--- src/rtl/xcorr_pkg.sv ---
// Shared types for the cross-correlation peak/lock block: FSM states, lag index,
// the debug view of the lock FSM and the score-width helper.
package xcorr_pkg;

  localparam int NLAGS = 4;

  typedef logic [$clog2(NLAGS)-1:0] lag_t;

  typedef enum logic [1:0] {
    SEARCH  = 2'd0,
    CONFIRM = 2'd1,
    LOCKED  = 2'd2
  } lockState_t;

  typedef struct packed {
    lockState_t state;
    lag_t       cand;
  } lockDbg_t;

  // Scores run 0..nData inclusive, so one bit more than log2 of the window.
  function automatic int scoreWidth(input int nData);
    return $clog2(nData) + 1;
  endfunction

endpackage

--- src/rtl/xcorr_max4.sv ---
// Combinational argmax over the four lag scores; on equal scores the lower
// lag index wins.
module xcorr_max4
  import xcorr_pkg::*;
#(
  parameter int SW = scoreWidth(128)
) (
  input  logic [SW-1:0] scoreA,
  input  logic [SW-1:0] scoreB,
  input  logic [SW-1:0] scoreC,
  input  logic [SW-1:0] scoreD,
  output lag_t          maxLag,
  output logic [SW-1:0] maxScore
);

  lag_t          abLag;
  lag_t          cdLag;
  logic [SW-1:0] abScore;
  logic [SW-1:0] cdScore;

  // Strict greater-than at every level keeps the lower index on ties.
  always_comb begin
    abLag   = 2'd0;
    abScore = scoreA;
    if (scoreB > scoreA) begin
      abLag   = 2'd1;
      abScore = scoreB;
    end
    cdLag   = 2'd2;
    cdScore = scoreC;
    if (scoreD > scoreC) begin
      cdLag   = 2'd3;
      cdScore = scoreD;
    end
    maxLag   = abLag;
    maxScore = abScore;
    if (cdScore > abScore) begin
      maxLag   = cdLag;
      maxScore = cdScore;
    end
  end

endmodule

--- src/rtl/xcorr_peak_lock.sv ---
// Per-frame peak lag selection with a SEARCH/CONFIRM/LOCKED hysteresis FSM.
// Stage 1 registers the scores, stage 2 picks the peak and steps the FSM.
module xcorr_peak_lock
  import xcorr_pkg::*;
#(
  parameter int NDATA     = 128,
  parameter int NDATA_LOG = $clog2(NDATA),
  parameter int LOCK_CNT  = 3,
  parameter int MISS_CNT  = 4
) (
  input  logic                 clk,
  input  logic                 rst,
  input  logic                 din_valid,
  input  logic [NDATA_LOG:0]   dinA,
  input  logic [NDATA_LOG:0]   dinB,
  input  logic [NDATA_LOG:0]   dinC,
  input  logic [NDATA_LOG:0]   dinD,
  input  logic [NDATA_LOG:0]   threshold,
  output logic                 dout_valid,
  output lag_t                 dout_lag,
  output logic [NDATA_LOG:0]   dout_peak,
  output logic                 locked,
  output logic                 lock_lost,
  output lockDbg_t             dbg
);

  localparam int SW = NDATA_LOG + 1;
  localparam int HW = $clog2(LOCK_CNT + 1);
  localparam int MW = $clog2(MISS_CNT + 1);
  localparam logic [HW-1:0] LOCK_MAX = HW'(LOCK_CNT);
  localparam logic [MW-1:0] MISS_MAX = MW'(MISS_CNT);

  // Handshake: din_valid marks a score set for exactly one cycle with no
  // backpressure; dout_valid is the matching one-cycle strobe two edges later.

  logic          s1Valid;
  logic [SW-1:0] s1ScoreA;
  logic [SW-1:0] s1ScoreB;
  logic [SW-1:0] s1ScoreC;
  logic [SW-1:0] s1ScoreD;
  logic [SW-1:0] s1Thr;

  lag_t          maxLag;
  logic [SW-1:0] maxScore;
  logic          qual;

  lockState_t    state;
  lockState_t    stateNext;
  lag_t          cand;
  lag_t          candNext;
  logic [HW-1:0] hitCnt;
  logic [HW-1:0] hitNext;
  logic [HW-1:0] hitInc;
  logic [MW-1:0] missCnt;
  logic [MW-1:0] missNext;
  logic [MW-1:0] missInc;
  logic          lostNext;

  xcorr_max4 #(.SW(SW)) u_max4 (
    .scoreA  (s1ScoreA),
    .scoreB  (s1ScoreB),
    .scoreC  (s1ScoreC),
    .scoreD  (s1ScoreD),
    .maxLag  (maxLag),
    .maxScore(maxScore)
  );

  assign qual    = (maxScore >= s1Thr);
  assign hitInc  = (hitCnt == LOCK_MAX) ? hitCnt : hitCnt + HW'(1);
  assign missInc = (missCnt == MISS_MAX) ? missCnt : missCnt + MW'(1);

  always_comb begin
    stateNext = state;
    candNext  = cand;
    hitNext   = hitCnt;
    missNext  = missCnt;
    lostNext  = 1'b0;
    if (s1Valid) begin
      case (state)
        SEARCH: begin
          if (qual) begin
            candNext  = maxLag;
            hitNext   = HW'(1);
            missNext  = '0;
            stateNext = (LOCK_CNT == 1) ? LOCKED : CONFIRM;
          end
        end
        CONFIRM: begin
          if (qual && (maxLag == cand)) begin
            hitNext = hitInc;
            if (hitInc == LOCK_MAX) begin
              stateNext = LOCKED;
              missNext  = '0;
            end
          end else if (qual) begin
            candNext = maxLag;
            hitNext  = HW'(1);
          end else begin
            stateNext = SEARCH;
            hitNext   = '0;
          end
        end
        LOCKED: begin
          if (qual && (maxLag == cand)) begin
            missNext = '0;
          end else if (missInc == MISS_MAX) begin
            stateNext = SEARCH;
            lostNext  = 1'b1;
            hitNext   = '0;
            missNext  = '0;
          end else begin
            missNext = missInc;
          end
        end
        default: begin
          stateNext = SEARCH;
          hitNext   = '0;
          missNext  = '0;
        end
      endcase
    end
  end

  always_ff @(posedge clk) begin
    if (rst) begin
      s1Valid    <= 1'b0;
      s1ScoreA   <= '0;
      s1ScoreB   <= '0;
      s1ScoreC   <= '0;
      s1ScoreD   <= '0;
      s1Thr      <= '0;
      state      <= SEARCH;
      cand       <= '0;
      hitCnt     <= '0;
      missCnt    <= '0;
      dout_valid <= 1'b0;
      dout_lag   <= '0;
      dout_peak  <= '0;
      locked     <= 1'b0;
      lock_lost  <= 1'b0;
    end else begin
      s1Valid <= din_valid;
      if (din_valid) begin
        s1ScoreA <= dinA;
        s1ScoreB <= dinB;
        s1ScoreC <= dinC;
        s1ScoreD <= dinD;
        s1Thr    <= threshold;
      end
      state      <= stateNext;
      cand       <= candNext;
      hitCnt     <= hitNext;
      missCnt    <= missNext;
      dout_valid <= s1Valid;
      if (s1Valid) begin
        dout_lag  <= maxLag;
        dout_peak <= maxScore;
      end
      locked    <= (stateNext == LOCKED);
      lock_lost <= lostNext;
    end
  end

  assign dbg = '{state: state, cand: cand};

endmodule

--- config.mk ---
export PLATFORM = ihp-sg13g2
export DESIGN_NAME = xcorr_peak_lock
export DESIGN_NICKNAME = d
export VERILOG_FILES = /design/src/rtl/xcorr_pkg.sv /design/src/rtl/xcorr_max4.sv /design/src/rtl/xcorr_peak_lock.sv
export SDC_FILE = /design/constraint.sdc
export NUM_CORES = 1
export LEC_CHECK = 0
export ABC_AREA = 1
export BUFFER_PORTS_ARGS = -buffer_cell sg13g2_buf_2
export CAP_MARGIN = 20
export CORE_AREA = 18 18 149 152
export CTS_CLUSTER_SIZE = 6
export DETAILED_ROUTE_END_ITERATION = 8
export DIE_AREA = 0 0 167 170
export GPL_ROUTABILITY_DRIVEN = 0
export PLACE_DENSITY_LB_ADDON = 0.2
export SLEW_MARGIN = 5
export SYNTH_ARGS = -nofsm -noshare
export SYNTH_HDL_FRONTEND = slang
export SYNTH_SLANG_ARGS = --single-unit
--- constraint.sdc ---
create_clock -name clk -period 3.9 [get_ports clk]
set_input_delay 0.78 -clock clk [delete_from_list [all_inputs] [get_ports clk]]
set_output_delay 0.78 -clock clk [all_outputs]
set_load 0.05 [all_outputs]
# --- After elaboration in Yosys (flattened, before gate mapping) ---
# Index checks and enable logic that the tools add are counted.
totals:
  ff_bits: 63
  in_bits: 43
  output_inout_bits: 17
op_classes:
  addsub: 2
  order_cmp: 4
  n_eq_ne: 14
  mux: 32
  bitwise_logic: 2
  n_reduce_logical: 7
op_table:
  columns: ["operator", "n"]
  rows:
  - ["two-way mux 2 bit", 15]
  - ["> comparator 8 bit", 3]
  - ["two-way mux 8 bit", 3]
  - ["two-way mux 3 bit", 6]
  - ["inequality test 2 bit (second input constant)", 6]
  - ["case mux 2 bit (3 select lines)", 2]
  - ["case mux 3 bit (3 select lines)", 1]
  - ["== test 2 bit (second input constant)", 4]
  - [">= comparator 8 bit", 1]
  - ["AND reduction 4 bit", 2]
  - ["== test 3 bit (second input constant)", 2]
  - ["two-way mux 1 bit", 4]
  - ["case mux 2 bit (2 select lines)", 1]
  - ["OR reduction 4 bit", 1]
  - ["adder 3 x 1 -> 3 bit (second input constant)", 1]
  - ["AND reduction 3 bit", 1]
  - ["adder 2 x 1 -> 2 bit (second input constant)", 1]
  - ["== test 2 x 1 -> 1 bit (second input constant)", 1]
  - ["== test 2 bit", 1]
  - ["zero test 2 bit", 1]
  - ["NOT 1 bit", 2]
  - ["nonzero test 2 bit", 1]
  - ["logical AND 1 bit", 1]

# --- Longest topological paths before layout ---
# Gate-level depths: netlist of run 1.
depth:
  word_depth: 10
  depth_mapped: 36

# --- Hierarchy ---
# From an unflattened synthesis of run 1, not the netlist that was laid out.
unflattened:
  hier_cells: 545
  area_unflattened_um2: 6992.5
by_module_without_submodules:
  columns: ["module", "n_inst", "cells_each", "area_per_inst_um2", "seq_area_each_um2"]
  rows:
  - ["xcorr_peak_lock", 1, 329, 5256.2, 3086.3]
  - ["xcorr_max4", 1, 216, 1736.3, 0.0]

# --- Worst setup path before layout of run 1 ---
# Ideal clock, no wire load.
synth_timing:
  path_type: "reg2reg"
  start: "register s1ScoreC[7]"
  end: "register hitCnt[1]"
  arrival_time_ns: 2.183
  required_time_ns: 3.777
  path_slack_ns: 1.594
  path_stages_with_launch: 29
  path_buffers: 1
  cell_sequence: "dfrbpq_1 > xnor2_1 > nand3_1 > nor2_2 > nand2_2 > nand2_2 > nand2_2 > buf_8 > o21ai_1 > nor2_1 > nor2_1 > nand2_2 > nor2_2 > nand2_2 > nand2_2 > nand2_1 > o21ai_1 > inv_2 > a21oi_2 > nand2_2 > nand2_2 > nand2_2 > nand2_2 > nand2_2 > nand2_2 > nand3_1 > nor2b_2 > nand3_1 > a21oi_1"
synth_between:
  elab_chain_len: 8
synth_lines:
  columns: ["element", "line_no", "rtl"]
  rows:
  - ["start: declaration", "xcorr_peak_lock.sv:39", "logic [SW-1:0] s1ScoreC;"]
  - ["start signal: assignment", "xcorr_peak_lock.sv:146", "s1ScoreC <= dinC;"]
  - ["> comparator 8 bit", "xcorr_max4.sv:31", "if (scoreD > scoreC) begin"]
  - ["two-way mux 8 bit", "xcorr_max4.sv:31", null]
  - ["> comparator 8 bit", "xcorr_max4.sv:37", "if (cdScore > abScore) begin"]
  - ["two-way mux 8 bit or two-way mux 2 bit (tied branches)", "xcorr_max4.sv:37", null]
  - [">= comparator 8 bit or == test 2 bit (tied branches)", "xcorr_peak_lock.sv:68, xcorr_peak_lock.sv:89, xcorr_peak_lock.sv:104", null]
  - ["logical AND 1 bit", "xcorr_peak_lock.sv:89, xcorr_peak_lock.sv:104", null]
  - ["two-way mux 2 bit or inequality test 2 bit (tied branches)", null, null]
  - ["case mux 2 bit (3 select lines) or AND reduction 4 bit (tied branches)", null, null]
  - ["end signal: assignment", "xcorr_peak_lock.sv:152", "hitCnt <= hitNext;"]
  - ["end: declaration", "xcorr_peak_lock.sv:51", "logic [HW-1:0] hitCnt;"]
# Several ways; a longest one is shown, not always the timed one.
# A chain may end at the register's enable or synchronous reset.

# --- Worst setup path in the final report of run 1 ---
layout_timing:
  start: "register s1ScoreB[7]"
  end: "register hitCnt[0]"
layout_between:
  elab_chain_len: 8
layout_lines:
  columns: ["element", "line_no", "rtl"]
  rows:
  - ["start: declaration", "xcorr_peak_lock.sv:38", "logic [SW-1:0] s1ScoreB;"]
  - ["start signal: assignment", "xcorr_peak_lock.sv:145", "s1ScoreB <= dinB;"]
  - ["> comparator 8 bit", "xcorr_max4.sv:25", "if (scoreB > scoreA) begin"]
  - ["two-way mux 8 bit", "xcorr_max4.sv:25", null]
  - ["> comparator 8 bit", "xcorr_max4.sv:37", null]
  - ["two-way mux 8 bit or two-way mux 2 bit (tied branches)", "xcorr_max4.sv:37", null]
  - [">= comparator 8 bit or == test 2 bit (tied branches)", "xcorr_peak_lock.sv:68, xcorr_peak_lock.sv:89, xcorr_peak_lock.sv:104", null]
  - ["two-way mux 1 bit or logical AND 1 bit (tied branches)", "xcorr_peak_lock.sv:95, xcorr_peak_lock.sv:89, xcorr_peak_lock.sv:104", null]
  - ["two-way mux 2 bit or inequality test 2 bit (tied branches)", null, null]
  - ["case mux 2 bit (3 select lines) or AND reduction 4 bit (tied branches)", null, null]
# Several ways; a longest one is shown, not always the timed one.

==> results of run 1 <==
cell families (layout without fill, tap and decap cells):
| logic type | Yosys count | after routing | synth area share (%) |
|---|---|---|---|
| XOR/XNOR | 9 | 9 | 1.93 |
| flip-flops | 63 | 63 | 45.7 |
| other | 1 | 63 | 0.107 |
| AO/OA/AOI/OAI | 149 | 149 | 20.4 |
| AND/OR/NAND/NOR | 191 | 191 | 23.3 |
| buffers and inverters | 89 | 172 | 8.67 |
sequential cells by signal (all words and copies together), names as in the netlist, 2 cells and up:
register   flops
dout_peak      8
s1ScoreA       8
s1ScoreB       8
s1ScoreC       8
s1ScoreD       8
s1Thr          8
missCnt        3
cand           2
dout_lag       2
hitCnt         2
state          2
power breakdown:
part / switching (mW) / internal (mW)
Sequential: 0.0210 / 0.928
Combinational: 0.243 / 0.125
Clock: 0.179 / 0.309
cell type report:
class	instances	area [µm²]	area share [%]
clock buffer	17	392	4.82
clock inverter	1	5.44	0.0670
inverter	68	379	4.67
multi-input combinational	349	3080	37.9
sequential	63	3090	38.0
tie	63	457	5.63
timing repair buffer	86	731	9.00
through the flow:
step	setup slack, ns	utilization, %
2_1_floorplan	1.59	-
3_3_place_gp	0.965	44.8
3_5_place_dp	0.898	44.8
4_1_cts	0.879	47.1
5_1_grt	0.547	47.1
6_report	0.886	47.1
cells in the final DEF, fill, tap and decap left out, drive strengths merged, types with 5 or more instances in the layout:
cell type and instances:
buf 103, nand3 17, o21ai 74, tiehi 63, a22oi 5, nand2 101, dfrbpq 63, nor2b 5
nor2 55, nand2b 6, inv 69, xor2 6, a21oi 69
metal layers:
metal   up-vias  track usage (%)  routed length [µm]
Metal5        -                0                   0
Metal2     1427             15.8                6890
Metal1     1896                -                   -
Metal3       35             9.68                5370
Metal4        0           0.0819                 156
worst register-to-register path: cells and delay by family, from the launching register on:
family	cells	stage delay, ns
AO/OA/AOI/OAI	3	0.23
AND/OR/NAND/NOR	26	1.82
XOR/XNOR	1	0.14
buffers and inverters	3	0.50
flip-flops	1	0.20
how the worst max path moves through the flow:
stage	from	end	slack (ns)	cells after the start
global route	s1ScoreB[7]$_SDFFE_PP0P_	hitCnt[0]$_SDFFE_PP0P_	0.55	33
finish	s1ScoreB[7]$_SDFFE_PP0P_	hitCnt[0]$_SDFFE_PP0P_	0.89	33
detailed placement	s1ScoreC[7]$_SDFFE_PP0P_	hitCnt[0]$_SDFFE_PP0P_	0.90	32
floorplan	s1ScoreC[7]$_SDFFE_PP0P_	hitCnt[1]$_SDFFE_PP0P_	1.59	28
global placement	s1ScoreC[7]$_SDFFE_PP0P_	hitCnt[0]$_SDFFE_PP0P_	0.96	32
CTS	s1ScoreC[7]$_SDFFE_PP0P_	hitCnt[0]$_SDFFE_PP0P_	0.88	32
==> reports/qor.yml, run 1 <==
r2r_start: "s1ScoreB[7]$_SDFFE_PP0P_"
crit_top_cell: "nand2_2"
die_y_um: 170
place_area_um2: 7730
area_growth_pct: 20.3
ant_nets: 0
avgSynthCellArea_um2: 13.5
ys_top_cells_by_count: "79 x nand2_1, 74 x o21ai_1, 67 x a21oi_1, 63 x dfrbpq_1, 63 x inv_1"
arrival_ns: 3.23
drv_cap: 0
fin_worst_skew_ns: 0.00573
setup_viol_count_final: 0
fin_cells: 647
htree_levels: 4
dp_hpwl_um: 10100
num-fill-cells: 1112
drtIter0Drc: 127
yosys.area.top_type_share_pct: 45.7
synth_top_cell_by_area: "dfrbpq_1"
hold_end: "missCnt[2]$_SDFFE_PP0P_"
cts_tree: "done"
ys_ff_latch: 63
cts_sinks: 63
grt_pass1_vias: 3399
slowest_delay_ns: 0.20
grt_max_degree: 17
routedWlPerCell_um: 19.2
path_buf_inv: 3
fin_nets: 691
ff2ff_setup_slack_ns: 0.89
clock-root-buffer: "buf_4"
fmax_mhz: 332
grt_setup_unrepaired: "no"
num_antenna_cells: 0
taps: 0
synth-main-ff-cell: "dfrbpq_1"
dieArea_um2: 28400
endpoint_kind: "register"
drive_gt1_share_pct: 17.6
worstMarginPinSlew_ns: 0.227
final_hold_viol_count: 0
cts_setup_buffers: 0
syn_inst: 502
num_rows: 35
hold_depth: 2
io_buffer_count: 59
finalMaxSlewViolations: 0
fin_hold_ws_ns: 0.287
synthTopCellsByArea: "dfrbpq_1 46%, o21ai_1 9.9%, a21oi_1 9.0%"
crit_type: "reg -> reg"
min_from: "missCnt[2]$_SDFFE_PP0P_"
worstPathMaxFanout: 8
start_kind: "register"
ys_warn_count: 1
tns_ns: 0
design_area_um2: 8130
cts_hold_buffers: 0
clk_latency_ns: 0.33
post-place-cells: 629
grtUsageTotal_pct: 6.18
run_status: "finished with violations"
antenna_found_initial: 0
drt-total-wl_um: 12400
grt-ovfl-total: 0
slew_headroom_pct: 90.9
min_period_ns: 3.01
leakagePower_nw: 597
drv_fanout: 1
reg2reg_to: "hitCnt[0]$_SDFFE_PP0P_"
synth_area_um2: 6760
coreArea_um2: 17300
io_pins: 60
powerDensity_nw_per_um2: 222
grt_pass1_wl_um: 20000
min_path_type: "reg -> reg"
cts_resized: 0
initial_utilization_pct: 39.1
total_power_mw: 1.81
cts_made_buffers: 17
slowest_stage: "dfrbpq_1"
failed_checks: "fanout limit"
yosysMostFrequentCell: "nand2_1"
clock_path_buffers: 2
ys_seq_area_share_pct: 45.7
first_pass_iters: 4
rr_worst_depth: 33
drc: 0
critPathRequiredTime_ns: 4.11
cpLargestDelayFamily: "simple AND/OR/NAND/NOR gates"
ir_drop_mv: 4.45
cts.clk_slew.worst_paths_ns: 0.03
ys_types: 27
vias_per_cell: 5.19
period_share_pct: 77.3
vias: 3358
fp.dieW_um: 167
No activity file was read; power rests on OpenSTA's default activity.
==> run 2: changes to the inputs <==
clock period = 2.5 ns   (was 3.9 ns; I/O delays follow)
==> run 2 against run 1 <==
The flow finishes with violations (fanout limit, setup timing). Total power increased by 70%. Cell count increased by 14%. Non-clock buffer count increased by 93.
==> reports/qor.yml, run 2 (synthesized netlist as in run 1, its figures left out) <==
run_status: "finished with violations"
failed_checks: "fanout limit, setup timing"
worstPathMaxFanout: 8
endpoint_kind: "register"
drc: 0
htree_levels: 4
period_share_pct: 106
worstMarginPinSlew_ns: 0.221
path_buf_inv: 4
grt_pass1_vias: 3704
drt-total-wl_um: 13800
antenna_found_initial: 0
leakagePower_nw: 546
pre_cts_ws_ns: -0.0729
slowest_delay_ns: 0.23
grt_setup_unrepaired: "yes"
ir_drop_mv: 10.3
arrival_ns: 2.87
critPathRequiredTime_ns: 2.71
drive_gt1_share_pct: 25.3
coreArea_um2: 17300
drtIter0Drc: 163
cts.clk_slew.worst_paths_ns: 0.03
cts_made_buffers: 17
cts_hold_buffers: 0
first_pass_iters: 4
dieArea_um2: 28400
vias_per_cell: 5.08
slew_headroom_pct: 91.2
start_kind: "register"
clock_path_buffers: 2
powerDensity_nw_per_um2: 337
fin_nets: 784
drv_cap: 0
io_buffer_count: 59
final_util_pct: 52.6
clock-root-buffer: "buf_4"
routedWlPerCell_um: 18.7
grt_max_degree: 17
fin_ws_ns: -0.160
die_y_um: 170
min_period_ns: 2.66
grt-ovfl-total: 0
cts_tree: "done"
crit_top_cell: "nand2_2"
grtUsageTotal_pct: 6.61
cts_sinks: 63
setup_viol_count_final: 12
final_common_cell: "buf_1"
fp.dieW_um: 167
cpLargestDelayFamily: "simple AND/OR/NAND/NOR gates"
initial_utilization_pct: 39.1
vias: 3762
ant_nets: 0
num_antenna_cells: 0
fin_hold_ws_ns: 0.303
fmax_mhz: 376
final_hold_viol_count: 0
crit_type: "reg -> reg"
drv_fanout: 1
layout_common_cells: "101 x buf_1, 74 x o21ai_1, 74 x buf_2"
dp_hpwl_um: 10500
clk_latency_ns: 0.34
taps: 0
fin_worst_skew_ns: 0.00707
finalMaxSlewViolations: 0
io_pins: 60
ff2ff_setup_slack_ns: -0.16
num_rows: 35
slowest_stage: "o21ai_1"
grt_pass1_wl_um: 21500
area_growth_pct: 34.4
min_path_type: "reg -> reg"
==> run 2: cell count changes in the layout (fill, tap and decap cells not counted), sizes merged <==
cell,change
buf,+93
==> run 2: power breakdown <==
group	internal [mW]	total (mW)	switching (mW)
clock	0.483	0.763	0.280
sequential	1.45	1.48	0.0311
combinational	0.347	0.821	0.474
==> run 2: metrics by stage <==
stage	power [mW]	instance area, µm²	TNS [ns]	cells
floorplan	1.94	7210	0	564
global placement	2.13	8120	-0.0225	676
detailed placement	2.14	8120	-0.404	676
CTS	2.99	8810	0	726
global route	3.23	9080	-3.89	740
finish	3.06	9080	-1.31	740
==> run 2: per-layer routing <==
metal / global-route usage, % / wire [µm] / up-vias
Metal3: 9.84 / 5440 / 92
Metal4: 0.0164 / 533 / 0
Metal5: 0 / 0 / -
Metal1: - / - / 2089
Metal2: 17.6 / 7860 / 1581
==> run 2: path summary, 6_finish.rpt <==
kind,from,endpoint,depth (start not counted)
setup / recovery,s1ScoreC[4]$_SDFFE_PP0P_,cand[1]$_SDFFE_PP0P_,30
hold / removal,s1ScoreC[1]$_SDFFE_PP0P_,s1ScoreC[1]$_SDFFE_PP0P_,2
setup reg to reg,s1ScoreC[4]$_SDFFE_PP0P_,cand[1]$_SDFFE_PP0P_,30
hold reg to reg,s1ScoreC[1]$_SDFFE_PP0P_,s1ScoreC[1]$_SDFFE_PP0P_,2
==> run 2: worst register-to-register path, delay by kind of cell (launching register included) <==
kind / cells / stage delay, ns
buf+inv: 4 / 0.22
simple gates: 20 / 1.35
compound gates: 6 / 0.74
flops: 1 / 0.19
==> run 2: layout make-up <==
type	instances	area (µm²)
tie cells	63	457
flip-flops and latches	63	3100
clock inverters	1	5.44
fillers	1069	8190
repair buffers	179	1490
inverters	68	385
clock buffers	17	392
multi-input cells	349	3260
==> run 2: timing repair <==
action | CTS | global route
endpoints found under the setup margin | 10 | 12
pin swaps | 23 | 43
setup buffers | 32 | 18
gates resized for setup | 20 | 52
==> run 3: changes to the inputs <==
ABC_AREA = not set   (was 1)
CORE_AREA = 18 18 156 159   (was 18 18 149 152)
DIE_AREA = 0 0 174 177   (was 0 0 167 170)
==> run 3 against run 2 <==
The run still ends with fanout limit, setup timing unresolved. Non-clock buffer count up 67. Sequential power about the same. Wire length is 18% higher. Combinational power decreased by 17%. Synthesized area increased by 11%. Setup slack worse by 0.21 ns. Die area increased by 8.5%. Hold slack improved by 0.0036 ns. Fmax down 7.2%. Total power up 16%. Register-to-register slack got worse by 0.21 ns. Utilization rose by 1.6 points. Critical endpoint is now hitCnt[1]$_SDFFE_PP0P_. Largest cell class unchanged. Largest power group unchanged. Highest routed layer unchanged.
==> reports/qor.yml, run 3 <==
run_status: "finished with violations"
failed_checks: "fanout limit, setup timing"
grt_max_degree: 17
final_common_cell: "buf_1"
fin_hold_ws_ns: 0.306
coreArea_um2: 19300
place_area_um2: 9430
syn_inst: 532
cts_hold_buffers: 0
crit_type: "reg -> reg"
ys_warn_count: 1
cts_made_buffers: 17
min_path_type: "reg -> reg"
critPathRequiredTime_ns: 2.64
cts_sinks: 63
die_y_um: 177
min_period_ns: 2.87
synth_area_um2: 7500
slew_headroom_pct: 90.1
leakagePower_nw: 604
grt_pass1_wl_um: 26500
drive_gt1_share_pct: 13.8
ant_nets: 0
multiInputGateArea_um2: 3970
synthTopCellsByArea: "dfrbpq_1 41%, a21oi_1 8.8%, nand2b_1 7.1%"
dp_hpwl_um: 13200
cts.clk_slew.worst_paths_ns: 0.03
routedWlPerCell_um: 19.5
ys_types: 38
vias: 4365
arrival_ns: 3.01
htree_levels: 4
dieArea_um2: 30800
cts_tree: "done"
start_kind: "register"
drv_cap: 0
period_share_pct: 115
fin_ws_ns: -0.367
antenna_found_initial: 0
grt_setup_unrepaired: "yes"
fin_cells: 838
yosysMostFrequentCell: "a21oi_1"
ys_top_cells_by_count: "73 x a21oi_1, 63 x dfrbpq_1, 61 x nand2_1, 59 x nand2b_1, 45 x nor2_1"
clk_latency_ns: 0.30
synth-main-ff-cell: "dfrbpq_1"
ir_drop_mv: 13.5
synth_top_cell_by_area: "dfrbpq_1"
io_buffer_count: 59
area_growth_pct: 39.2
fmax_mhz: 349
regArea_um2: 3100
taps: 0
initial_utilization_pct: 38.9
drtIter0Drc: 214
pre_cts_ws_ns: -0.375
finalMaxSlewViolations: 0
first_pass_iters: 4
drc: 0
worstPathMaxFanout: 8
final_hold_viol_count: 0
ys_seq_area_share_pct: 41.1
num_antenna_cells: 0
num_rows: 37
fin_nets: 869
layout_common_cells: "186 x buf_1, 73 x buf_2, 69 x a21oi_1"
grt_pass1_vias: 4432
grt-ovfl-total: 0
fin_worst_skew_ns: 0.0119
avgSynthCellArea_um2: 14.1
clock-root-buffer: "buf_8"
setup_viol_count_final: 13
endpoint_kind: "register"
num-fill-cells: 1138
worstMarginPinSlew_ns: 0.248
io_pins: 60
powerDensity_nw_per_um2: 339
grtUsageTotal_pct: 7.40
final_util_pct: 54.2
design_area_um2: 10400
post-place-cells: 793
fp.dieW_um: 174
yosys.area.top_type_share_pct: 41.1
drv_fanout: 1
ys_ff_latch: 63
vias_per_cell: 5.21
drt-total-wl_um: 16300
clock_path_buffers: 2
-- run 3: kinds of logic (layout without fill, tap and decap cells) --
kind of cell / count (synthesis) / count (layout) / synth area share (%)
simple gates: 263 / 263 / 31.4
compound gates: 124 / 124 / 16.1
flops: 63 / 63 / 41.1
buf+inv: 62 / 306 / 6.62
mux: 12 / 12 / 3.24
xor+xnor: 7 / 7 / 1.35
other cells: 1 / 63 / 0.0967
-- run 3: what timing repair did --
| action | 4_1_cts | 5_1_grt |
|---|---|---|
| setup buffers | 7 | 7 |
| resized for setup | 10 | 6 |
| setup endpoints to repair | 13 | 15 |
| pin swaps | 12 | 13 |
| cloned | 0 | 0 |
-- run 3: worst max-delay path, stage by stage (launching register included) --
cell and delay (ns):
dfrbpq_2 0.19, nand2b_1 0.08, nand4_1 0.15, nor4_2 0.17, a22oi_1 0.14, buf_1 0.10, mux2_1 0.14, a221oi_1 0.18
or2_1 0.13, and2_1 0.09, a221oi_1 0.10, buf_2 0.14, buf_1 0.08, o21ai_1 0.09, nand4_1 0.15, nor4_2 0.21
a221oi_1 0.18, buf_1 0.11, nor2_1 0.06, a21oi_1 0.07, a221oi_1 0.17
-- run 3: path summary, 6_finish.rpt --
kind | cells past startpoint | end | from | slack [ns]
max | 20 | hitCnt[1]$_SDFFE_PP0P_ | s1ScoreD[3]$_SDFFE_PP0P_ | -0.37
min | 2 | dout_lag[1]$_SDFFE_PP0P_ | dout_lag[1]$_SDFFE_PP0P_ | 0.31
min reg2reg | 2 | dout_lag[1]$_SDFFE_PP0P_ | dout_lag[1]$_SDFFE_PP0P_ | 0.31
max reg2reg | 20 | hitCnt[1]$_SDFFE_PP0P_ | s1ScoreD[3]$_SDFFE_PP0P_ | -0.37
-- run 3: cell type report --
cell class                      count  area share, %
Clock buffer                       30           8.08
Clock inverter                      1         0.0521
Tie cell                           63           4.38
Inverter                           29           1.51
Multi-Input combinational cell    406           38.0
Timing Repair Buffer              246           18.4
Sequential cell                    63           29.6
-- run 3: stage by stage --
stage | power (mW) | setup TNS [ns]
6_report | 3.54 | -3.48
5_1_grt | 3.70 | -6.52
4_1_cts | 3.55 | -2.77
3_5_place_dp | 2.12 | -3.56
3_3_place_gp | 2.11 | -2.69
2_1_floorplan | 1.91 | -1.30
-- run 3: power by group --
group,total [mW],internal (mW),switching (mW)
Sequential,1.46,1.44,0.0276
Combinational,0.679,0.312,0.367
Clock,1.40,1.02,0.384
-- run 3: routing by layer --
metal | wire length, µm | global-route usage (%)
Metal2 | 9400 | 19.9
Metal3 | 6550 | 10.8
Metal4 | 401 | 0.0897
Metal5 | 0 | 0
